The PDK used here is ASAP7 with modified .lib files: the timing, capacitance and power values were changed, while the .lef, .gds and wire RC files are unchanged. All results below are for the modified .lib, and differ from what the original PDK gives.

## config.mk

```make
export PLATFORM = asap7
export DESIGN_NAME = meas_seq
export DESIGN_NICKNAME = d
export VERILOG_FILES = /design/src/rtl/meas_seq.sv
export SDC_FILE = /design/constraint.sdc
export NUM_CORES = 1
export LEC_CHECK = 0
export ABC_AREA = 1
export ABC_CLOCK_PERIOD_IN_PS = 330
export BUFFER_PORTS_ARGS = -buffer_cell BUFx2_ASAP7_75t_R
export CAP_MARGIN = 25
export CORE_ASPECT_RATIO = 1.4
export CORE_MARGIN = 1
export CORE_UTILIZATION = 25
export CORNER = TC
export CTS_CLUSTER_DIAMETER = 5
export DETAILED_ROUTE_END_ITERATION = 8
export MAX_ROUTING_LAYER = M5
export PLACE_DENSITY = 0.47
export SYNTH_ARGS = -nofsm -noshare
export SYNTH_HDL_FRONTEND = slang
export SYNTH_SLANG_ARGS = --single-unit
export TC_NLDM_LIB_FILES = /design/modified/asap7sc7p5t_AO_RVT_TT_nldm_211120.lib /design/modified/asap7sc7p5t_INVBUF_RVT_TT_nldm_220122.lib /design/modified/asap7sc7p5t_OA_RVT_TT_nldm_211120.lib /design/modified/asap7sc7p5t_SIMPLE_RVT_TT_nldm_211120.lib /design/modified/asap7sc7p5t_SEQ_RVT_TT_nldm_220123.lib
```

## constraint.sdc

```tcl
# times in ps, capacitances in fF
create_clock -name I_sclk -period 330 [get_ports I_sclk]
set_input_delay 0 -clock I_sclk [delete_from_list [all_inputs] [get_ports I_sclk]]
set_output_delay 0 -clock I_sclk [all_outputs]
set_load 2 [all_outputs]
```

## src/rtl/meas_seq.sv

```systemverilog
// Measurement sequencer for the PUF oscillator array: clear, count window, challenge walk, ID handshake.
// Optional select-pair range/duplicate check is built when MEAS_SEQ_SELCHK_EN is defined.
module meas_seq #(
   parameter int C_IOSCNUM      = 48,
   parameter int C_OIDWIDTH     = 24,
   parameter int C_SELWIDTH     = 8,
   parameter int C_MEMADDRWIDTH = 24,
   parameter int C_MEMSTADDR    = 0,
   parameter int C_CLRCYC       = 4,
   parameter int C_WINCYC       = 1024,
   parameter int C_CNTWIDTH     = 16,
   parameter int C_SETTLE       = 2
) (
   input  logic                      I_sclk,
   input  logic                      I_rst,
   input  logic                      I_start,
   input  logic [C_SELWIDTH-1:0]     I_mem_data,
   input  logic                      I_comp,
   input  logic                      I_id_ack,
   output logic                      O_osc_rst_n,
   output logic                      O_osc_en,
   output logic [C_SELWIDTH-1:0]     O_sel_1,
   output logic [C_SELWIDTH-1:0]     O_sel_2,
   output logic [C_MEMADDRWIDTH-1:0] O_mem_addr,
   output logic [C_OIDWIDTH-1:0]     O_id,
   output logic                      O_id_v,
   output logic                      O_busy,
   output logic                      O_sel_err
);

   // state | meaning
   // IDLE  | waiting for I_start, oscillator counters held cleared
   // CLR   | counters cleared for C_CLRCYC cycles
   // WIN   | oscillators counting for C_WINCYC cycles
   // FA    | fetch mux 1 select from challenge memory
   // FB    | fetch mux 2 select from challenge memory
   // SET   | mux/comparator settle for C_SETTLE cycles
   // CMP   | shift comparator result into the ID
   // DONE  | ID valid, waiting for I_id_ack
   typedef enum logic [2:0] {
      S_IDLE, S_CLR, S_WIN, S_FA, S_FB, S_SET, S_CMP, S_DONE
   } state_t;

   localparam int BITW = $clog2(C_OIDWIDTH + 1);
   localparam logic [C_CNTWIDTH-1:0]     CNT_ONE  = C_CNTWIDTH'(1);
   localparam logic [C_CNTWIDTH-1:0]     CLR_LD   = C_CNTWIDTH'(C_CLRCYC - 1);
   localparam logic [C_CNTWIDTH-1:0]     WIN_LD   = C_CNTWIDTH'(C_WINCYC - 1);
   localparam logic [C_CNTWIDTH-1:0]     SET_LD   = C_CNTWIDTH'(C_SETTLE - 1);
   localparam logic [BITW-1:0]           BIT_ONE  = BITW'(1);
   localparam logic [BITW-1:0]           BIT_LAST = BITW'(C_OIDWIDTH - 1);
   localparam logic [C_MEMADDRWIDTH-1:0] ADDR_ST  = C_MEMADDRWIDTH'(C_MEMSTADDR);
   localparam logic [C_MEMADDRWIDTH-1:0] ADDR_ONE = C_MEMADDRWIDTH'(1);

   if (C_CLRCYC < 1 || C_WINCYC < 1 || C_SETTLE < 1 || C_OIDWIDTH < 2) begin : g_bad_len
      $error("meas_seq: C_CLRCYC, C_WINCYC, C_SETTLE must be >= 1 and C_OIDWIDTH >= 2");
   end
   if (C_WINCYC >= (1 << C_CNTWIDTH) || C_CLRCYC >= (1 << C_CNTWIDTH)) begin : g_bad_cnt
      $error("meas_seq: C_CNTWIDTH too narrow for the cycle counts");
   end

   state_t              state, state_nx;
   logic [C_CNTWIDTH-1:0] cnt, cnt_nx;
   logic [BITW-1:0]     bit_cnt, bit_cnt_nx;
   logic                pair_bad;

   always_ff @(posedge I_sclk) begin
      if (!I_rst) begin
         state   <= S_IDLE;
         cnt     <= '0;
         bit_cnt <= '0;
      end else begin
         state   <= state_nx;
         cnt     <= cnt_nx;
         bit_cnt <= bit_cnt_nx;
      end
   end

   // Single down-counter shared by CLR, WIN and SET; each phase ends at terminal count zero.
   always_comb begin
      state_nx   = state;
      cnt_nx     = cnt;
      bit_cnt_nx = bit_cnt;
      case (state)
         S_IDLE: begin
            if (I_start) begin
               state_nx   = S_CLR;
               cnt_nx     = CLR_LD;
               bit_cnt_nx = '0;
            end
         end
         S_CLR: begin
            if (cnt == '0) begin
               state_nx = S_WIN;
               cnt_nx   = WIN_LD;
            end else begin
               cnt_nx = cnt - CNT_ONE;
            end
         end
         S_WIN: begin
            if (cnt == '0) state_nx = S_FA;
            else           cnt_nx   = cnt - CNT_ONE;
         end
         S_FA: state_nx = S_FB;
         S_FB: begin
            state_nx = S_SET;
            cnt_nx   = SET_LD;
         end
         S_SET: begin
            if (cnt == '0) state_nx = S_CMP;
            else           cnt_nx   = cnt - CNT_ONE;
         end
         S_CMP: begin
            bit_cnt_nx = bit_cnt + BIT_ONE;
            state_nx   = (bit_cnt == BIT_LAST) ? S_DONE : S_FA;
         end
         S_DONE: begin
            if (I_id_ack) state_nx = S_IDLE;
         end
         default: state_nx = S_IDLE;
      endcase
   end

   // Outputs are registered from the next state so they line up with the state they describe.
   always_ff @(posedge I_sclk) begin
      if (!I_rst) begin
         O_osc_rst_n <= 1'b0;
         O_osc_en    <= 1'b0;
         O_busy      <= 1'b0;
         O_id_v      <= 1'b0;
         O_sel_1     <= '0;
         O_sel_2     <= '0;
         O_id        <= '0;
         O_mem_addr  <= ADDR_ST;
      end else begin
         O_osc_rst_n <= (state_nx != S_IDLE) && (state_nx != S_CLR);
         O_osc_en    <= (state_nx == S_WIN);
         O_busy      <= (state_nx != S_IDLE);
         O_id_v      <= (state_nx == S_DONE);
         case (state)
            S_IDLE: begin
               if (I_start) begin
                  O_id       <= '0;
                  O_mem_addr <= ADDR_ST;
               end
            end
            S_FA: begin
               O_sel_1    <= I_mem_data;
               O_mem_addr <= O_mem_addr + ADDR_ONE;
            end
            S_FB: begin
               O_sel_2    <= I_mem_data;
               O_mem_addr <= O_mem_addr + ADDR_ONE;
            end
            S_CMP: O_id <= {O_id[C_OIDWIDTH-2:0], I_comp & ~pair_bad};
            default: ;
         endcase
      end
   end

`ifdef MEAS_SEQ_SELCHK_EN
   localparam logic [C_SELWIDTH:0] SEL_LIM = (C_SELWIDTH + 1)'(C_IOSCNUM);

   logic sel_chk_bad;
   assign sel_chk_bad = ({1'b0, O_sel_1} >= SEL_LIM) || ({1'b0, I_mem_data} >= SEL_LIM)
                        || (O_sel_1 == I_mem_data);

   // pair_bad lives for one pair only; O_sel_err is sticky until the next start.
   always_ff @(posedge I_sclk) begin
      if (!I_rst) begin
         pair_bad  <= 1'b0;
         O_sel_err <= 1'b0;
      end else if (state == S_IDLE && I_start) begin
         pair_bad  <= 1'b0;
         O_sel_err <= 1'b0;
      end else if (state == S_FB) begin
         pair_bad <= sel_chk_bad;
         if (sel_chk_bad) O_sel_err <= 1'b1;
      end
   end
`else
   assign pair_bad  = 1'b0;
   assign O_sel_err = 1'b0;
`endif

endmodule

```

## asap7_excerpts/config.mk

```make
# From asap7/config.mk (excerpt)
# The design's config.mk overrides what is set with ?=.
export DONT_USE_CELLS          = *x1p*_ASAP7* *xp*_ASAP7*
export DONT_USE_CELLS          += SDF* ICG*
export PLACE_DENSITY ?= 0.60
export MIN_ROUTING_LAYER       ?= M2
export MIN_CLK_ROUTING_LAYER   ?= M4
export MAX_ROUTING_LAYER       ?= M7
```

## asap7_excerpts/tech.lef

```lef
# From asap7/lef/asap7_tech_1x_201209.lef (excerpt)
LAYER M2
  TYPE ROUTING ;
  DIRECTION HORIZONTAL ;
  WIDTH 0.018 ;
  PITCH 0.045 0.036 ;
END M2
LAYER M3
  TYPE ROUTING ;
  DIRECTION VERTICAL ;
  PITCH 0.036 ;
  WIDTH 0.018 ;
END M3
LAYER M4
  TYPE ROUTING ;
  DIRECTION HORIZONTAL ;
  PITCH 0.048 ;
  WIDTH 0.024 ;
END M4
LAYER M5
  TYPE ROUTING ;
  DIRECTION VERTICAL ;
  PITCH 0.048 ;
  WIDTH 0.024 ;
END M5
LAYER M6
  TYPE ROUTING ;
  DIRECTION HORIZONTAL ;
  PITCH 0.064 ;
  WIDTH 0.032 ;
END M6
LAYER M7
  TYPE ROUTING ;
  DIRECTION VERTICAL ;
  PITCH 0.064 ;
  WIDTH 0.032 ;
  TYPE ROUTING ;
  DIRECTION VERTICAL ;
END M7
# From asap7/lef/asap7sc7p5t_28_R_1x_220121a.lef (excerpt)
SITE asap7sc7p5t
  CLASS CORE ;
  SIZE 0.054 BY 0.270 ;
END asap7sc7p5t
```

## asap7_excerpts/setRC.tcl

```tcl
# From asap7/setRC.tcl (excerpt)
# kohm/um and fF/um, for estimates until the routed wires are extracted.
set_layer_rc -layer M2 -resistance 4.62311E-02 -capacitance 1.84542E-01
set_layer_rc -layer M3 -resistance 3.63251E-02 -capacitance 1.53955E-01
set_layer_rc -layer M4 -resistance 2.03083E-02 -capacitance 1.89434E-01
set_layer_rc -layer M5 -resistance 1.93005E-02 -capacitance 1.71593E-01
set_layer_rc -layer M6 -resistance 1.18619E-02 -capacitance 1.76146E-01
set_layer_rc -layer M7 -resistance 1.25311E-02 -capacitance 1.47030E-01
set_wire_rc -signal -resistance 3.23151E-02 -capacitance 1.73323E-01
set_wire_rc -clock -resistance 5.13971E-02 -capacitance 1.44549E-01
```

## asap7_excerpts/modified/cells.lib

```liberty
/* modified .lib: these are not the original PDK's values */
/* Excerpt of the modified library that the flow read. Cells: for some kinds of gate, the type with
   the most total area after synthesis of run 1. Some cells of the worst setup path after layout of
   run 1 are included. Some of that path's arcs have their delay table, with only the index points
   near the path's slews and loads. Where several tables fit an arc's edges, the slowest sets its
   delay; tables that set no delay on this path are left out. Further tables are examples, with
   their first few index points only. Units and nominal conditions, the same in each file, are given
   once. Everything else is left out. */
/* /design/modified/asap7sc7p5t_AO_RVT_TT_nldm_211120.lib (modified) */
library (asap7sc7p5t_AO_RVT_TT_nldm_211120) {
  delay_model : table_lookup;
  capacitive_load_unit (1,ff);
  leakage_power_unit : "1pW";
  time_unit : "1ps";
  voltage_unit : "1V";
  input_threshold_pct_fall : 50;
  input_threshold_pct_rise : 50;
  nom_voltage : 0.7;
  output_threshold_pct_fall : 50;
  output_threshold_pct_rise : 50;
  slew_lower_threshold_pct_fall : 10;
  slew_lower_threshold_pct_rise : 10;
  slew_upper_threshold_pct_fall : 90;
  slew_upper_threshold_pct_rise : 90;
  lu_table_template (delay_template_7x7_x1) {
    variable_1 : input_net_transition;
    variable_2 : total_output_net_capacitance;
  }
  cell (AO32x1_ASAP7_75t_R) {
    area : 0.11664;
    pin (Y) {
      direction : output;
      function : "(A1 * A2 * A3) + (B1 * B2)";
      max_capacitance : 46.08;
      timing () {
        related_pin : "B2";
        timing_sense : positive_unate;
        timing_type : combinational;
        when : "(A1 * A2 * !A3 * B1)";
        cell_rise (delay_template_7x7_x1) {
          index_1 ("20, 40, 80");
          index_2 ("0.72, 1.44");
          values ( \
            "23.4675, 27.0207", \
            "27.0311, 30.6402", \
            "32.4189, 36.1595" \
          );
        }
      }
    }
    pin (A1) {
      direction : input;
      capacitance : 0.462207;
    }
    pin (A2) {
      direction : input;
      capacitance : 0.383522;
    }
    pin (A3) {
      direction : input;
      capacitance : 0.428101;
    }
    pin (B1) {
      direction : input;
      capacitance : 0.407607;
    }
    pin (B2) {
      direction : input;
      capacitance : 0.369042;
    }
  }
  cell (AOI21x1_ASAP7_75t_R) {
    area : 0.11664;
    leakage_power () {
      value : 149.812;
    }
    pin (Y) {
      direction : output;
      function : "(!A1 * !B) + (!A2 * !B)";
      max_capacitance : 23.04;
    }
    pin (A1) {
      direction : input;
      capacitance : 1.02352;
    }
    pin (A2) {
      direction : input;
      capacitance : 0.886226;
    }
    pin (B) {
      direction : input;
      capacitance : 1.04362;
    }
  }
}
/* /design/modified/asap7sc7p5t_INVBUF_RVT_TT_nldm_220122.lib (modified) */
library (asap7sc7p5t_INVBUF_RVT_TT_nldm_211120) {
  lu_table_template (delay_template_7x7_x1) {
    variable_1 : input_net_transition;
    variable_2 : total_output_net_capacitance;
  }
  power_lut_template (power_template_7x7_x1) {
    variable_1 : input_transition_time;
    variable_2 : total_output_net_capacitance;
  }
  cell (BUFx2_ASAP7_75t_R) {
    area : 0.0729;
    pin (Y) {
      direction : output;
      function : "A";
      max_capacitance : 92.16;
      timing () {
        related_pin : "A";
        timing_sense : positive_unate;
        timing_type : combinational;
        cell_rise (delay_template_7x7_x1) {
          index_1 ("10, 20");
          index_2 ("1.44, 2.88, 5.76");
          values ( \
            "24.9984, 29.3348, 37.4628", \
            "29.3142, 33.6798, 41.6263" \
          );
        }
      }
    }
    pin (A) {
      direction : input;
      capacitance : 0.475508;
    }
  }
  cell (BUFx6f_ASAP7_75t_R) {
    area : 0.1458;
    leakage_power () {
      value : 622.093;
    }
    pin (Y) {
      direction : output;
      function : "A";
      max_capacitance : 184.32;
    }
    pin (A) {
      direction : input;
      capacitance : 1.07055;
    }
  }
  cell (INVx1_ASAP7_75t_R) {
    area : 0.04374;
    leakage_power () {
      value : 48.0893;
    }
    pin (Y) {
      direction : output;
      function : "!A";
      max_capacitance : 46.08;
      internal_power () {
        related_pin : "A";
        rise_power (power_template_7x7_x1) {
          index_1 ("5, 10, 20");
          index_2 ("0.72, 1.44, 2.88");
          values ( \
            "0.0851032, 0.0873299, 0.0888342", \
            "0.0813659, 0.0834666, 0.0841099", \
            "0.0800555, 0.0813834, 0.0840231" \
          );
        }
      }
    }
    pin (A) {
      direction : input;
      capacitance : 0.638526;
    }
  }
  cell (INVx3_ASAP7_75t_R) {
    area : 0.0729;
    pin (Y) {
      direction : output;
      function : "!A";
      max_capacitance : 92.16;
      timing () {
        related_pin : "A";
        timing_sense : negative_unate;
        timing_type : combinational;
        cell_rise (delay_template_7x7_x1) {
          index_1 ("10, 20, 40");
          index_2 ("11.52, 23.04, 46.08");
          values ( \
            "24.1112, 41.6748, 76.6181", \
            "28.388, 45.9244, 80.9248", \
            "37.1464, 54.776, 89.4628" \
          );
        }
      }
    }
    pin (A) {
      direction : input;
      capacitance : 1.81987;
    }
  }
}
/* /design/modified/asap7sc7p5t_OA_RVT_TT_nldm_211120.lib (modified) */
library (asap7sc7p5t_OA_RVT_TT_nldm_211120) {
  lu_table_template (delay_template_7x7_x1) {
    variable_1 : input_net_transition;
    variable_2 : total_output_net_capacitance;
  }
  cell (OA21x2_ASAP7_75t_R) {
    area : 0.10206;
    leakage_power () {
      value : 213.386;
    }
    pin (Y) {
      direction : output;
      function : "(A1 * B) + (A2 * B)";
      max_capacitance : 92.16;
      timing () {
        related_pin : "A1";
        timing_sense : positive_unate;
        timing_type : combinational;
        cell_rise (delay_template_7x7_x1) {
          index_1 ("5, 10, 20");
          index_2 ("1.44, 2.88");
          values ( \
            "18.7211, 21.9943", \
            "20.0709, 23.3419", \
            "23.009, 26.2303" \
          );
        }
      }
    }
    pin (A1) {
      direction : input;
      capacitance : 0.554684;
    }
    pin (A2) {
      direction : input;
      capacitance : 0.584891;
    }
    pin (B) {
      direction : input;
      capacitance : 0.572654;
    }
  }
}
/* /design/modified/asap7sc7p5t_SIMPLE_RVT_TT_nldm_211120.lib (modified) */
library (asap7sc7p5t_SIMPLE_RVT_TT_nldm_211120) {
  lu_table_template (delay_template_7x7_x1) {
    variable_1 : input_net_transition;
    variable_2 : total_output_net_capacitance;
  }
  power_lut_template (power_template_7x7_x1) {
    variable_1 : input_transition_time;
    variable_2 : total_output_net_capacitance;
  }
  cell (AND2x2_ASAP7_75t_R) {
    area : 0.08748;
    leakage_power () {
      value : 280.1;
    }
    pin (Y) {
      direction : output;
      function : "(A * B)";
      max_capacitance : 92.16;
      timing () {
        related_pin : "B";
        timing_sense : positive_unate;
        timing_type : combinational;
        cell_rise (delay_template_7x7_x1) {
          index_1 ("10, 20");
          index_2 ("1.44, 2.88, 5.76");
          values ( \
            "19.7795, 23.1686, 29.0628", \
            "22.6447, 26.0088, 31.9205" \
          );
        }
      }
    }
    pin (A) {
      direction : input;
      capacitance : 0.575158;
    }
    pin (B) {
      direction : input;
      capacitance : 0.626323;
    }
  }
  cell (NAND2x1_ASAP7_75t_R) {
    area : 0.08748;
    leakage_power () {
      value : 170.61;
    }
    pin (Y) {
      direction : output;
      function : "(!A) + (!B)";
      max_capacitance : 46.08;
      internal_power () {
        related_pin : "B";
        rise_power (power_template_7x7_x1) {
          index_1 ("5, 10, 20");
          index_2 ("0.72, 1.44, 2.88");
          values ( \
            "0.205529, 0.213704, 0.220326", \
            "0.197443, 0.203849, 0.211258", \
            "0.189444, 0.194318, 0.201701" \
          );
        }
      }
    }
    pin (A) {
      direction : input;
      capacitance : 0.881263;
    }
    pin (B) {
      direction : input;
      capacitance : 0.881395;
    }
  }
  cell (NAND2x2_ASAP7_75t_R) {
    area : 0.1458;
    pin (Y) {
      direction : output;
      function : "(!A) + (!B)";
      max_capacitance : 92.16;
      timing () {
        related_pin : "B";
        timing_sense : negative_unate;
        timing_type : combinational;
        cell_rise (delay_template_7x7_x1) {
          index_1 ("10, 20, 40, 80");
          index_2 ("2.88, 5.76, 11.52");
          values ( \
            "10.81, 15.5701, 24.9639", \
            "13.7046, 18.4691, 27.822", \
            "18.3436, 24.3665, 34.0296", \
            "25.0272, 33.1367, 45.3623" \
          );
        }
        cell_fall (delay_template_7x7_x1) {
          index_1 ("20, 40");
          index_2 ("2.88, 5.76");
          values ( \
            "10.7524, 14.4838", \
            "13.8237, 18.9038" \
          );
        }
      }
    }
    pin (A) {
      direction : input;
      capacitance : 1.71062;
    }
    pin (B) {
      direction : input;
      capacitance : 1.81517;
    }
  }
  cell (NOR2x1_ASAP7_75t_R) {
    area : 0.08748;
    leakage_power () {
      value : 127.197;
    }
    pin (Y) {
      direction : output;
      function : "(!A * !B)";
      max_capacitance : 46.08;
      timing () {
        related_pin : "A";
        timing_sense : negative_unate;
        timing_type : combinational;
        cell_rise (delay_template_7x7_x1) {
          index_1 ("5, 10, 20");
          index_2 ("0.72, 1.44, 2.88");
          values ( \
            "10.2557, 13.356, 19.4637", \
            "11.9173, 15.042, 21.1814", \
            "14.5553, 18.0323, 24.2046" \
          );
        }
      }
    }
    pin (A) {
      direction : input;
      capacitance : 1.01137;
    }
    pin (B) {
      direction : input;
      capacitance : 1.02735;
    }
  }
  cell (OR3x1_ASAP7_75t_R) {
    area : 0.08748;
    leakage_power () {
      value : 90.8836;
    }
    pin (Y) {
      direction : output;
      function : "(A) + (B) + (C)";
      max_capacitance : 46.08;
      timing () {
        related_pin : "A";
        timing_sense : positive_unate;
        timing_type : combinational;
        cell_rise (delay_template_7x7_x1) {
          index_1 ("5, 10, 20");
          index_2 ("0.72, 1.44");
          values ( \
            "12.9056, 15.874", \
            "14.531, 17.4939", \
            "17.3197, 20.2898" \
          );
        }
      }
    }
    pin (A) {
      direction : input;
      capacitance : 0.585594;
    }
    pin (B) {
      direction : input;
      capacitance : 0.547531;
    }
    pin (C) {
      direction : input;
      capacitance : 0.547815;
    }
  }
  cell (TIELOx1_ASAP7_75t_R) {
    area : 0.04374;
    leakage_power () {
      value : 1.87082;
    }
    pin (L) {
      direction : output;
      function : "0";
    }
  }
  cell (XOR2x2_ASAP7_75t_R) {
    area : 0.16038;
    leakage_power () {
      value : 342.192;
    }
    pin (Y) {
      direction : output;
      function : "(A * !B) + (!A * B)";
      max_capacitance : 92.16;
      timing () {
        related_pin : "A";
        timing_sense : positive_unate;
        timing_type : combinational;
        when : "!B";
        cell_rise (delay_template_7x7_x1) {
          index_1 ("5, 10, 20");
          index_2 ("1.44, 2.88, 5.76");
          values ( \
            "29.3406, 34.3166, 42.8447", \
            "30.8771, 35.8497, 44.3777", \
            "33.7261, 38.6755, 47.1738" \
          );
        }
      }
    }
    pin (A) {
      direction : input;
      capacitance : 0.84717;
    }
    pin (B) {
      direction : input;
      capacitance : 0.894269;
    }
  }
}
/* /design/modified/asap7sc7p5t_SEQ_RVT_TT_nldm_220123.lib (modified) */
library (asap7sc7p5t_SEQ_RVT_TT_nldm_220123) {
  lu_table_template (delay_template_7x7) {
    variable_1 : input_net_transition;
    variable_2 : total_output_net_capacitance;
  }
  power_lut_template (passive_power_template_7x1) {
    variable_1 : input_transition_time;
  }
  cell (DFFHQNx1_ASAP7_75t_R) {
    area : 0.2916;
    leakage_power () {
      value : 252.711;
    }
    pin (QN) {
      direction : output;
      function : "IQN";
      max_capacitance : 46.08;
      timing () {
        related_pin : "CLK";
        timing_sense : non_unate;
        timing_type : rising_edge;
        cell_fall (delay_template_7x7) {
          index_1 ("10, 20, 40");
          index_2 ("5.76, 11.52");
          values ( \
            "66.5299, 85.3", \
            "69.5095, 88.2862", \
            "74.6327, 93.4233" \
          );
        }
      }
    }
    pin (CLK) {
      direction : input;
      capacitance : 0.455747;
      internal_power () {
        when : "(!D * !QN)";
        fall_power (passive_power_template_7x1) {
          index_1 ("5, 10, 20");
          values ( \
            "0.717296, 0.713006, 0.705632" \
          );
        }
      }
    }
    pin (D) {
      direction : input;
      capacitance : 0.536469;
    }
    ff (IQN,IQNN) {
      clocked_on : "CLK";
      next_state : "!D";
    }
  }
}
```

# results with the modified .lib
; ---- Word-level counts from Yosys, hierarchy flattened
; Index checks and enable logic that the tools add are counted.
; W data, S select, Z words.
[op_classes]
n_addsub = 3
n_eq_ne = 13
mux = 16
reduce_logical = 12
[ops]
columns = operator, n
row1 = $pmux W24 S2, 2
row2 = $pmux W16 S4, 1
row3 = $mux W16, 3
row4 = $add A24 B1 Y24 const B, 1
row5 = $mux W24, 1
row6 = $pmux W3 S8, 1
row7 = $mux W3, 6
row8 = $logic_not A16 Y1, 1
row9 = $sub A16 B1 Y16 const B, 1
row10 = $eq A3 B3 Y1 const B, 5
row11 = $pmux W5 S2, 1
row12 = $eq A3 B2 Y1 const B, 3
row13 = $add A5 B1 Y5 const B, 1
row14 = $eq A5 B5 Y1 const B, 1
row15 = $mux W5, 1
row16 = $ne A2 B2 Y1 const B, 2
row17 = $reduce_and A2 Y1, 2
row18 = $reduce_bool A2 Y1, 2
row19 = $reduce_bool A4 Y1, 1
row20 = $reduce_or A2 Y1, 2
row21 = $eq A3 B1 Y1 const B, 1
row22 = $logic_not A3 Y1, 1
row23 = $ne A3 B1 Y1 const B, 1
row24 = $reduce_and A3 Y1, 1
row25 = other kinds (2), 2
[word_totals]
regBits = 92
in_bits = 13
output_inout_bits = 69
wordCells = 55

; ---- Longest topological paths before layout
; Gate-level depths: netlist of run 1.
[logic_depth]
depth_word = 5
ltp_mapped = 11
ltp_nobuf = 11

; ---- Worst setup path after synthesis of run 1
; OpenSTA, ideal clock, no wires.
[synth_timing]
kind = register to register
start = register state[1]
end = register O_id[14]
setup_ps = 15.3
arrival_ps = 249.4
required_time_ps = 314.7
path_slack_ps = 65.3
stages_incl_launch_ff = 11
path_buffers = 1
synth_period_minus_slack_ps = 264.7
cell_sequence = DFFHQNx1 > NAND2x2 > INVx4 > NAND2x2 > INVx4 > NAND2x2 > NAND2x2 > INVx3 > BUFx6f > AO32x1 > AND2x2
[synth_between]
elab_chain_len = 3
elab_cells_between_ends = 6
classes_between = eq/ne: 2 / mux: 1 / reduce/logical: 3
[synth_lines]
columns = item, line
row1 = start: declaration, 61  ; state_t state, state_nx;
row2 = start signal: assignment, 72  ; state <= state_nx;
row3 = $eq A3 B3 Y1 or $logic_not A3 Y1 (tied branches), 139  ; case (state)
row4 = $reduce_bool A2 Y1 (no source line) or $ne A2 B2 Y1 (tied branches), --
row5 = $reduce_and A2 Y1 (no source line), --
row6 = end signal: assignment, 154  ; S_CMP: O_id <= {O_id[C_OIDWIDTH-2:0], I_comp & ~pair_bad};
row7 = end: declaration, 25  ; output logic [C_OIDWIDTH-1:0] O_id,
; Parallel ways exist; a longest one is shown, timed or not.
; A chain may end at the register's enable or synchronous reset.

; ---- Worst setup path in the final report of run 1
[layout_timing]
start = register state[1]
end = register O_id[0]
; Same word-level chain as after synthesis.

; ---- Cells and area after synthesis of run 1, for the excerpt's cell types
[synth_cells_by_type]
columns = cell_type, n, total_area_um2
row1 = DFFHQNx1, 92, 26.827
row2 = NAND2x1, 85, 7.436
row3 = INVx1, 104, 4.549
row4 = AOI21x1, 36, 4.199
row5 = NOR2x1, 47, 4.112
row6 = AND2x2, 39, 3.412
row7 = OA21x2, 31, 3.164
row8 = AO32x1, 26, 3.033
row9 = BUFx6f, 10, 1.458
row10 = NAND2x2, 9, 1.312
row11 = BUFx2, 15, 1.094
row12 = OR3x1, 10, 0.875
row13 = XOR2x2, 3, 0.481
row14 = INVx3, 3, 0.219
row15 = TIELOx1, 1, 0.044
row16 = other types (17), 94, 10.920
row17 = all cells, 605, 73.133

; ---- Worst setup path after layout of run 1, arc by arc
; Loads are pin plus wire capacitance. Wire resistance can move a delay away from a plain table lookup.
[layout_launch]
kind = register to register
launch_clk_at_ps = 90.8
[layout_arcs]
columns = cell_type, pins, edge_in_out, input_wire_delay_ps, input_transition_ps, load_fF, arc_delay_ps
row1 = DFFHQNx1, CLK to QN, rise to fall, 0.0, 34.9, 6.97, 76.9
row2 = NAND2x2, B to Y, fall to rise, 0.6, 57.5, 7.35, 30.8
row3 = INVx4, A to Y, rise to fall, 0.9, 38.5, 6.79, 20.8
row4 = NAND2x2, B to Y, fall to rise, 0.4, 24.5, 6.44, 20.6
row5 = INVx4, A to Y, rise to fall, 0.7, 33.9, 8.20, 21.2
row6 = NAND2x2, B to Y, fall to rise, 0.4, 26.5, 4.43, 17.8
row7 = NAND2x2, B to Y, rise to fall, 0.4, 22.2, 3.04, 11.3
row8 = INVx3, A to Y, fall to rise, 0.1, 16.1, 14.07, 26.7
row9 = AO32x1, B2 to Y, rise to rise, 5.4, 57.9, 0.63, 29.0
row10 = BUFx2, A to Y, rise to rise, 0.1, 12.6, 0.72, 23.9
row11 = AND2x2, B to Y, rise to rise, 0.1, 10.0, 0.59, 17.8
[layout_path_end]
arrival_ps = 396.6
required_time_ps = 410.6
path_slack_ps = 14.0

# results with the modified .lib
==> reports/qor.yml, run 1 <==
synthesis:
  seq_area_frac_synth_pct: 36.7
  synthCells: 605
  synth_flop_cell: "DFFHQNx1"
  syn_area_per_cell_sq_um: 0.121
  yosysMostFrequentCell: "INVx1"
  synth-seq-cells: 92
  syn_nets: 618
  synthDistinctLibCells: 32
  synth-async-reset-ratio_pct: 0
  yosys.area.top_type_share_pct: 36.7
  ys_warn_count: 1
  syn-cell-area_sq_um: 73.1
  synth_top_cell_by_area: "DFFHQNx1"
  synth_common_cells: "104 x INVx1, 92 x DFFHQNx1, 85 x NAND2x1, 47 x NOR2x1, 39 x AND2x2"
  synth_area_leaders: "DFFHQNx1 37%, NAND2x1 10%, INVx1 6.2%"
route:
  drt_wl_total_mm: 1.52
  ant_nets: 0
  firstDrtPassIters: 4
  wire_per_inst_um: 1.73
  route.detailed.drc: 0
  vias_per_cell: 5.86
  drt_iter0_drc: 109
  vias: 5136
sta:
  fin_crit_sh_pct: 95.8
  slew_headroom_pct: 63.8
  finalSetupTns_ps: 0
  final-hold-violation-count: 0
  fmax_mhz: 3160
  tightest_slew_ps: 116
  holdWs_ps: 8.16
  finalClockSkew_ps: 5.28
  slew_violations: 0
  rsz0062_at_grt: "false"
  setup_viol: 0
  finalWorstPathRequiredPeriod_ps: 316
grt:
  grt_pass1_vias: 4959
  grtUsagem3_pct: 10.7
  grt_start_max_net_pins: 55
  grt_usage_pct: 6.81
  grt.busiest_layer: "M2"
  grt-ovfl-total: 0
  grt_pass1_wl_mm: 2.42
  m2_usage_pct: 11.1
  use_m4_pct: 1.83
worst_setup_path:
  rr_worst_depth: 10
  r2r-start: "state[1]$_SDFF_PN0_"
  crit_type: "flop to flop"
  setup.worst_path.start: "state[1]$_SDFF_PN0_"
  crit_path_frequent_cell: "NAND2x2"
  critPathRequiredTime_ps: 411
  ff2ff_setup_slack_ps: 14
  cp_max_fo: 25
  endpoint_kind: "flop"
  slowest_delay_ps: 77
  crit_arrival_ps: 397
  endpoint: "O_id[0]$_SDFFE_PN0P_"
  reg2reg_to: "O_id[0]$_SDFFE_PN0P_"
  critPathSlowestCell: "DFFHQNx1"
  cp-start-kind: "flop"
  cp_cell_sequence: "NAND2x2, INVx4, NAND2x2, INVx4, NAND2x2, NAND2x2, INVx3, AO32x1, BUFx2, AND2x2"
die:
  core_sq_um: 288
  die_width_um: 16.5
  start_util_pct: 25.4
  die_y_um: 22.2
  io_pins: 82
  placementRows: 74
  die_area_sq_um: 366
clock_tree:
  cts_setup_buffers: 0
  cts.sink_count: 92
  cts-buffers-inserted: 9
  cts_tree: "done"
  htreeDepth: 3
  clk_latency_ps: 91
  cts_buffer_depth: 2
  ctsRootBufferMaster: "BUFx4"
  path_clk_slew_ps: 35
placed_design:
  io_buffers: 80
  dpl.hpwl_mm: 1.11
  gp_congestion: 0.559
  post_dp_cell_area_sq_um: 81.0
power_and_ir_drop:
  p_per_area_mw_per_mm2: 15800
  p_leak_nw: 105
  power_mw: 1.35
  vdd.ir_drop.worst_mv: 2.99
run_status:
  outcome: "finished clean"
job:
  max_cap_viol_count: 0
cells_and_area:
  final_cell_area_sq_um: 86.0
  drive_above_1_share_pct: 36.5
  final_nets: 738
  syn_to_final_growth_pct: 17.6
  utilization_pct: 29.9
  num_antenna_cells: 0
min_path:
  hp-class: "input port to flop"
cell type report:
cell class | instances | area, sq um
Clock buffer | 12 | 1.14
Tie cell | 1 | 0.0437
Clock inverter | 3 | 0.175
Tap cell | 148 | 4.32
Fill cell | 1394 | 202
Sequential cell | 92 | 26.8
Timing Repair Buffer | 137 | 10.2
Multi-Input combinational cell | 372 | 38.1
Inverter | 112 | 5.15
sequential cells by signal, summed over array words and instances (netlist names), 3 cells and up:
register	count
state	3
cnt	16
O_id	24
O_sel_2	8
bit_cnt	5
O_mem_addr	24
O_sel_1	8
routing by layer:
layer | share of wire [%] | wire [um]
M5 | 3.0 | 46
M6 | 0 | 0
M2 | 41 | 620
M3 | 51 | 770
M4 | 5.2 | 79
M7 | 0 | 0
worst min-delay path by stage:
stage                  startpoint                      end  cells after the start
floorplan           I_mem_data[0]  O_sel_2[0]$_SDFFE_PN0P_                      1
global placement    I_mem_data[3]  O_sel_2[3]$_SDFFE_PN0P_                      2
detailed placement  I_mem_data[4]  O_sel_2[4]$_SDFFE_PN0P_                      2
CTS                      I_id_ack      state[1]$_SDFF_PN0_                      6
global route             I_id_ack      state[1]$_SDFF_PN0_                      6
finish                   I_id_ack      state[1]$_SDFF_PN0_                      6
worst max-delay path, delay by kind of cell (launching register included):
| kind | cells | cell delay (ps) |
|---|---|---|
| compound gates | 1 | 29 |
| buf+inv | 4 | 93 |
| simple gates | 5 | 98 |
| flops | 1 | 77 |
placed cells by master (no fill, tap or decap):
cell type	count
BUFx2	133
INVx1	104
DFFHQNx1	91
NAND2x1	85
NOR2x1	47
AND2x2	39
AOI21x1	36
OA21x2	31
AO32x1	26
NAND3x1	17
AO21x1	16
OA211x2	15
OAI21x1	14
AND3x1	11
OR3x1	10
NAND2x2	9
BUFx4	9
INVx2	5
BUFx3	5
NOR2x2	4
INVx3	3
XOR2x2	3
INVx4	3
OR2x2	3
BUFx6f	2
NOR3x1	1
AND2x4	1
AND4x1	1
OR4x1	1
OAI22x1	1
AO22x1	1
TIELOx1	1
DFFHQNx2	1
kinds of logic (layout without fill, tap and decap cells):
kind of cell | after synthesis | count (layout) | share of synthesized area (%)
buffers and inverters | 140 | 264 | 11.1
DFF | 92 | 92 | 36.7
other | 1 | 1 | 0.0598
AOI/OAI and AO/OA | 140 | 140 | 21.1
and+or+nand+nor | 229 | 229 | 30.3
xor gates and xnor gates | 3 | 3 | 0.658
through the flow:
stage,setup slack [ps],instances
after floorplan,65.3,605
after global placement,17.3,812
after detailed placement,14.5,812
after CTS,10.1,877
after global routing,0.587,877
final,14.0,877
where the power goes:
part	internal, mW	leakage, nW	switching, mW
Combinational	0.245	81.0	0.405
Clock	0.0550	2.09	0.109
Sequential	0.503	22.3	0.0372
Total	0.803	105	0.552
timing repair:
action | 4_1_cts | 5_1_grt
hold buffers | 50 | 0
setup endpoints to repair | 0 | 3
endpoints found under the hold margin | 89 | 0
gates resized for setup | 0 | 1
Power figures use the tool's default switching activity.
==> run 2, diff against run 1 <==
- BUFFER_PORTS_ARGS: -buffer_cell BUFx2_ASAP7_75t_R -> -buffer_cell BUFx4_ASAP7_75t_R
# results with the modified .lib
==> run 2 against run 1 <==
  * Sequential power is essentially flat
  * Clock power grew 11%
  * Via count shrank 0.35%
  * Setup slack gained 3.8 ps
  * Flip-flop and latch count is the same
  * Global-route usage is essentially flat
  * Wire length grew 0.33%
  * Critical path type unchanged
  * Design area grew 2.6%
==> reports/qor.yml, run 2 (synthesis results as in run 1) <==
run_status:
  outcome: "finished clean"  # unchanged
route:
  wire_per_inst_um: 1.75  # was 1.73 um
  vias_per_cell: 5.87  # was 5.86
  ant_nets: 0  # unchanged
  firstDrtPassIters: 3  # was 4
  vias: 5118  # was 5136
  drt_iter0_drc: 73  # was 109
  route.detailed.drc: 0  # unchanged
  drt_wl_total_mm: 1.52  # about the same
clock_tree:
  ctsRootBufferMaster: "BUFx4"  # unchanged
  cts-buffers-inserted: 9  # unchanged
  cts_setup_buffers: 0  # unchanged
  clk_latency_ps: 92  # was 91 ps
  cts.sink_count: 92  # unchanged
  cts_tree: "done"  # unchanged
  path_clk_slew_ps: 42  # was 35 ps
  post_cts_resized: 0  # unchanged
  htreeDepth: 3  # unchanged
  cts_buffer_depth: 2  # unchanged
  postCtsHoldBufs: 42  # was 50
cells_and_area:
  top_regs: "O_id (24), O_mem_addr (24), cnt (16)"  # unchanged
  syn_to_final_growth_pct: 20.6  # was 17.6%
  layout_common_cells: "104 x INVx1, 92 x DFFHQNx1, 89 x BUFx4"  # was 133 x BUFx2, 104 x INVx1, 91 x DFFHQNx1
  final_common_cell: "INVx1"  # was BUFx2
  utilization_pct: 30.6  # was 29.9%
  final_nets: 732  # was 738
  final_cell_area_sq_um: 88.2  # was 86.0 sq um
  num_antenna_cells: 0  # unchanged
  finalNonFillerCells: 872  # was 877
  multi_input_area_sq_um: 38.1  # unchanged
  nFillCells: 1363  # was 1394
  seq_area_sq_um: 26.8  # about the same
  drive_above_1_share_pct: 35.9  # was 36.5%
placed_design:
  dp_cells: 814  # was 812
  dpl.hpwl_mm: 1.16  # was 1.11 mm
  pre_cts_slack_ps: 28.5  # was 14.5 ps
  io_buffers: 80  # unchanged
  post_dp_cell_area_sq_um: 83.5  # was 81.0 sq um
  gp_congestion: 0.583  # was 0.559
worst_setup_path:
  cp-start-kind: "flop"  # unchanged
  crit_arrival_ps: 393  # was 397 ps
  ff2ff_setup_slack_ps: 18  # was 14 ps
  critPathRequiredTime_ps: 411  # about the same
  crit_type: "flop to flop"  # unchanged
  cp_max_fo: 25  # unchanged
  endpoint_kind: "flop"  # unchanged
power_and_ir_drop:
  power_mw: 1.39  # was 1.35 mW
  p_leak_nw: 116  # was 105 nW
  p_per_area_mw_per_mm2: 15700  # was 15800 mW/mm^2
  vdd.ir_drop.worst_mv: 4.29  # was 2.99 mV
sta:
  finalSetupTns_ps: 0  # unchanged
  setup_viol: 0  # unchanged
  final-hold-violation-count: 0  # unchanged
  fmax_mhz: 3200  # was 3160 MHz
  finalClockSkew_ps: 7.68  # was 5.28 ps
  slew_headroom_pct: 64.0  # was 63.8%
  slew_violations: 0  # unchanged
  tightest_slew_ps: 115  # was 116 ps
  holdWs_ps: 9.45  # was 8.16 ps
  finalWorstPathRequiredPeriod_ps: 312  # was 316 ps
  rsz0062_at_grt: "false"  # unchanged
  fin_crit_sh_pct: 94.6  # was 95.8%
  worst_slack_ps: 17.7  # was 14.0 ps
job:
  max_cap_viol_count: 0  # unchanged
min_path:
  hp-class: "input port to flop"  # unchanged
die:
  start_util_pct: 25.4  # unchanged
  placementRows: 74  # unchanged
  die_area_sq_um: 366  # unchanged
  core_sq_um: 288  # unchanged
  die_width_um: 16.5  # unchanged
  io_pins: 82  # unchanged
  die_y_um: 22.2  # unchanged
grt:
  grt_start_max_net_pins: 31  # was 55
  grt_pass1_wl_mm: 2.46  # was 2.42 mm
  grt_pass1_vias: 5124  # was 4959
  grt_usage_pct: 6.77  # was 6.81%
  grt-ovfl-total: 0  # unchanged
run 2: power breakdown:
part | total (mW) | switching, mW | internal, mW
clock | 0.182 | 0.127 | 0.0544
sequential | 0.539 | 0.0370 | 0.502
combinational | 0.667 | 0.409 | 0.258
total | 1.39 | 0.574 | 0.814
run 2: final timing paths:
path	to	from	depth (start not counted)
max	O_id[0]$_SDFFE_PN0P_	state[1]$_SDFF_PN0_	10
min	cnt[1]$_SDFFE_PN0P_	I_start	5
min reg2reg	O_mem_addr[13]$_SDFFE_PN0P_	O_mem_addr[13]$_SDFFE_PN0P_	1
max reg2reg	O_id[0]$_SDFFE_PN0P_	state[1]$_SDFF_PN0_	10
run 2: metal layers:
metal  vias up  global-route usage, %  wire, um
M1        2156                      -         -
M2        2734                   10.9       607
M3         178                   10.9       776
M4          50                   1.73        87
M5           0                   1.81        52
M6           0                      -         0
M7           -                      -         0
run 2: final cells by class:
cell class / count / area share (%)
multi-input cells: 372 / 43.2
clock inverters: 7 / 0.777
clock buffers: 9 / 1.04
inverters: 112 / 5.84
tie cells: 1 / 0.0496
flip-flops and latches: 92 / 30.4
well taps: 148 / 4.89
repair buffers: 131 / 13.8
run 2: critical path: stages (launching register included):
cell and delay, ps:
DFFHQNx1 78, NAND2x2 28, INVx4 19, NAND2x2 20, INVx4 24, NAND2x2 19
NAND2x2 12, INVx3 27, AO32x1 28, BUFx2 24, AND2x2 18
==> run 3, diff against run 2 <==
- ABC_CLOCK_PERIOD_IN_PS: 330 -> 318
- clock period: 330 -> 318 ps (I/O delays scaled with it)
# results with the modified .lib
==> run 3 against run 2 <==
  * Wire length grew 1.5%
  * Non-clock buffer count is the same
  * Total power grew 3.1%
  * Fmax grew 3.2%
  * Hold slack gained 0.69 ps
  * Design area shrank 0.25%
  * Critical path depth shrank 1
  * Clock skew shrank 2.0 ps
  * Die area is the same
  * Via count grew 0.88%
  * Critical path type unchanged
  * Critical endpoint is now O_mem_addr[22]$_SDFFE_PN0P_
  * Largest power group unchanged
==> reports/qor.yml, run 3 (synthesis results as in run 1) <==
run_status:
  outcome: "finished clean"  # unchanged
sta:
  fin_crit_sh_pct: 95.2  # was 94.6%
  fmax_mhz: 3300  # was 3200 MHz
  rsz0062_at_grt: "false"  # unchanged
  slew_headroom_pct: 59.3  # was 64.0%
  tightest_slew_ps: 130  # was 115 ps
  setup_viol: 0  # unchanged
  finalWorstPathRequiredPeriod_ps: 303  # was 312 ps
  finalClockSkew_ps: 5.64  # was 7.68 ps
  final-hold-violation-count: 0  # unchanged
  slew_violations: 0  # unchanged
  finalSetupTns_ps: 0  # unchanged
cells_and_area:
  multi_input_area_sq_um: 38.1  # unchanged
  syn_to_final_growth_pct: 20.3  # was 20.6%
  final_nets: 732  # unchanged
  final_cell_area_sq_um: 88.0  # was 88.2 sq um
  layout_common_cells: "104 x INVx1, 90 x DFFHQNx1, 89 x BUFx4"  # was 104 x INVx1, 92 x DFFHQNx1, 89 x BUFx4
  num_antenna_cells: 0  # unchanged
  seq_area_sq_um: 26.9  # was 26.8 sq um
  nFillCells: 1346  # was 1363
  drive_above_1_share_pct: 36.1  # was 35.9%
  utilization_pct: 30.5  # was 30.6%
  top_regs: "O_id (24), O_mem_addr (24), cnt (16)"  # unchanged
  final_common_cell: "INVx1"  # unchanged
route:
  firstDrtPassIters: 3  # unchanged
  drt_wl_total_mm: 1.55  # was 1.52 mm
  drt_iter0_drc: 59  # was 73
  route.detailed.drc: 0  # unchanged
  vias: 5163  # was 5118
  ant_nets: 0  # unchanged
  vias_per_cell: 5.93  # was 5.87
  wire_per_inst_um: 1.77  # was 1.75 um
worst_setup_path:
  timing.critical_path.buf_inv: 2  # was 4
  cp_max_fo: 9  # was 25
  critPathRequiredTime_ps: 397  # was 411 ps
  critPathSlowestCell: "DFFHQNx1"  # unchanged
  crit_arrival_ps: 382  # was 393 ps
  crit_path_frequent_cell: "NAND2x2"  # unchanged
  crit_family: "simple AND/OR/NAND/NOR gates"  # unchanged
  cp-start-kind: "flop"  # unchanged
  cp_cell_sequence: "NAND2x2, INVx4, NAND2x2, NOR2x1, NOR2x2, BUFx3, NAND3x1, OAI21x1, AOI21x1"  # was NAND2x2, INVx4, NAND2x2, INVx4, NAND2x2, NAND2x2, INVx3, AO32x1, BUFx2, AND2x2
  slowest_delay_ps: 80  # was 78 ps
  crit_type: "flop to flop"  # unchanged
  endpoint_kind: "flop"  # unchanged
clock_tree:
  path_clk_slew_ps: 37  # was 42 ps
  cts.sink_count: 92  # unchanged
  clk_latency_ps: 91  # was 92 ps
  cts-buffers-inserted: 9  # unchanged
  ctsRootBufferMaster: "BUFx4"  # unchanged
  cts_setup_buffers: 0  # unchanged
  cts_tree: "done"  # unchanged
  htreeDepth: 3  # unchanged
  cts_buffer_depth: 2  # unchanged
grt:
  grt_pass1_wl_mm: 2.53  # was 2.46 mm
  grt_start_max_net_pins: 31  # unchanged
  grt_usage_pct: 7.00  # was 6.77%
  grt-ovfl-total: 0  # unchanged
  grt_pass1_vias: 5245  # was 5124
min_path:
  hp-class: "input port to flop"  # unchanged
power_and_ir_drop:
  p_comb_share_pct: 48.3  # was 48.1%
  seq_power_share_pct: 39.3  # was 38.8%
  clockPowerShare_pct: 12.4  # was 13.1%
  power_switching_share_pct: 41.2  # was 41.3%
  power_mw: 1.43  # was 1.39 mW
  vdd.ir_drop.worst_mv: 4.47  # was 4.29 mV
  p_leak_nw: 115  # was 116 nW
  internal_power_uw: 842  # was 814 uW
  switchingPower_uw: 589  # was 574 uW
  p_per_area_mw_per_mm2: 16300  # was 15700 mW/mm^2
die:
  die_y_um: 22.2  # unchanged
  start_util_pct: 25.4  # unchanged
  die_width_um: 16.5  # unchanged
  core_sq_um: 288  # unchanged
  io_pins: 82  # unchanged
  placementRows: 74  # unchanged
  die_area_sq_um: 366  # unchanged
placed_design:
  post_dp_cell_area_sq_um: 83.5  # about the same
  io_buffers: 80  # unchanged
  dpl.hpwl_mm: 1.15  # was 1.16 mm
  gp_congestion: 0.575  # was 0.583
job:
  max_cap_viol_count: 0  # unchanged
==> run 3: changes by cell type in the layout (fill, tap and decap cells not counted) <==
| cell | before | now |
|---|---|---|
| INVx6 | 2 | 0 |
| DFFHQNx1 | 92 | 90 |
| BUFx6f | 2 | 1 |
| BUFx3 | 7 | 8 |
| INVx3 | 4 | 5 |
| INVx2 | 2 | 3 |
| DFFHQNx2 | 0 | 2 |
| INVx4 | 5 | 4 |
==> run 3: repair_timing <==
action,CTS,global route
hold endpoints to repair,78,0
resized for setup,0,2
hold buffers,42,0
setup endpoints to repair,0,4
==> run 3: metal layers <==
metal / GRT usage [%] / routed length [um] / up-vias / share of wire [%]
M1: - / - / 2155 / -
M2: 10.9 / 617 / 2787 / 40
M3: 11.2 / 784 / 168 / 51
M4: 1.92 / 84 / 53 / 5.4
M5: 2.22 / 61 / 0 / 3.9
M6: - / 0 / 0 / 0
M7: - / 0 / - / 0
==> run 3: final timing paths <==
| kind | from | cells past startpoint | to | slack, ps |
|---|---|---|---|---|
| min reg2reg | O_mem_addr[10]$_SDFFE_PN0P_ | 1 | O_mem_addr[10]$_SDFFE_PN0P_ | 50 |
| min | I_start | 5 | cnt[1]$_SDFFE_PN0P_ | 10 |
| max reg2reg | state[1]$_SDFF_PN0_ | 9 | O_mem_addr[22]$_SDFFE_PN0P_ | 15 |
| max | state[1]$_SDFF_PN0_ | 9 | O_mem_addr[22]$_SDFFE_PN0P_ | 15 |
==> run 3: power groups by stage <==
stage / combinational (mW) / clock, mW / sequential (mW)
CTS: 0.696 / 0.184 / 0.561
global route: 0.730 / 0.194 / 0.565
floorplan: 0.643 / 0 / 0.574
finish: 0.691 / 0.178 / 0.562
detailed placement: 0.686 / 0 / 0.582
global placement: 0.681 / 0 / 0.582
==> run 3: final cells by class <==
class | count | area share (%)
clock inverters | 6 | 0.563
tie cells | 1 | 0.0497
multi-input cells | 372 | 43.3
repair buffers | 131 | 13.7
well taps | 148 | 4.91
inverters | 112 | 5.85
clock buffers | 9 | 1.04
flip-flops and latches | 92 | 30.5
==> run 3: tightest hold or removal path, delay by kind of cell <==
kind                   cells  cell delay, ps
AOI/OAI and AO/OA          2              32
and+or+nand+nor            1              36
buffers and inverters      2              50
==> run 3: through the flow <==
step,hold WS [ps],setup WS [ps],std cells
6_report,10.1,15.4,871
5_1_grt,2.95,1.69,871
4_1_cts,5.04,15.0,871
3_5_place_dp,49.2,18.1,814
3_3_place_gp,49.0,22.8,814
2_1_floorplan,16.8,53.3,605
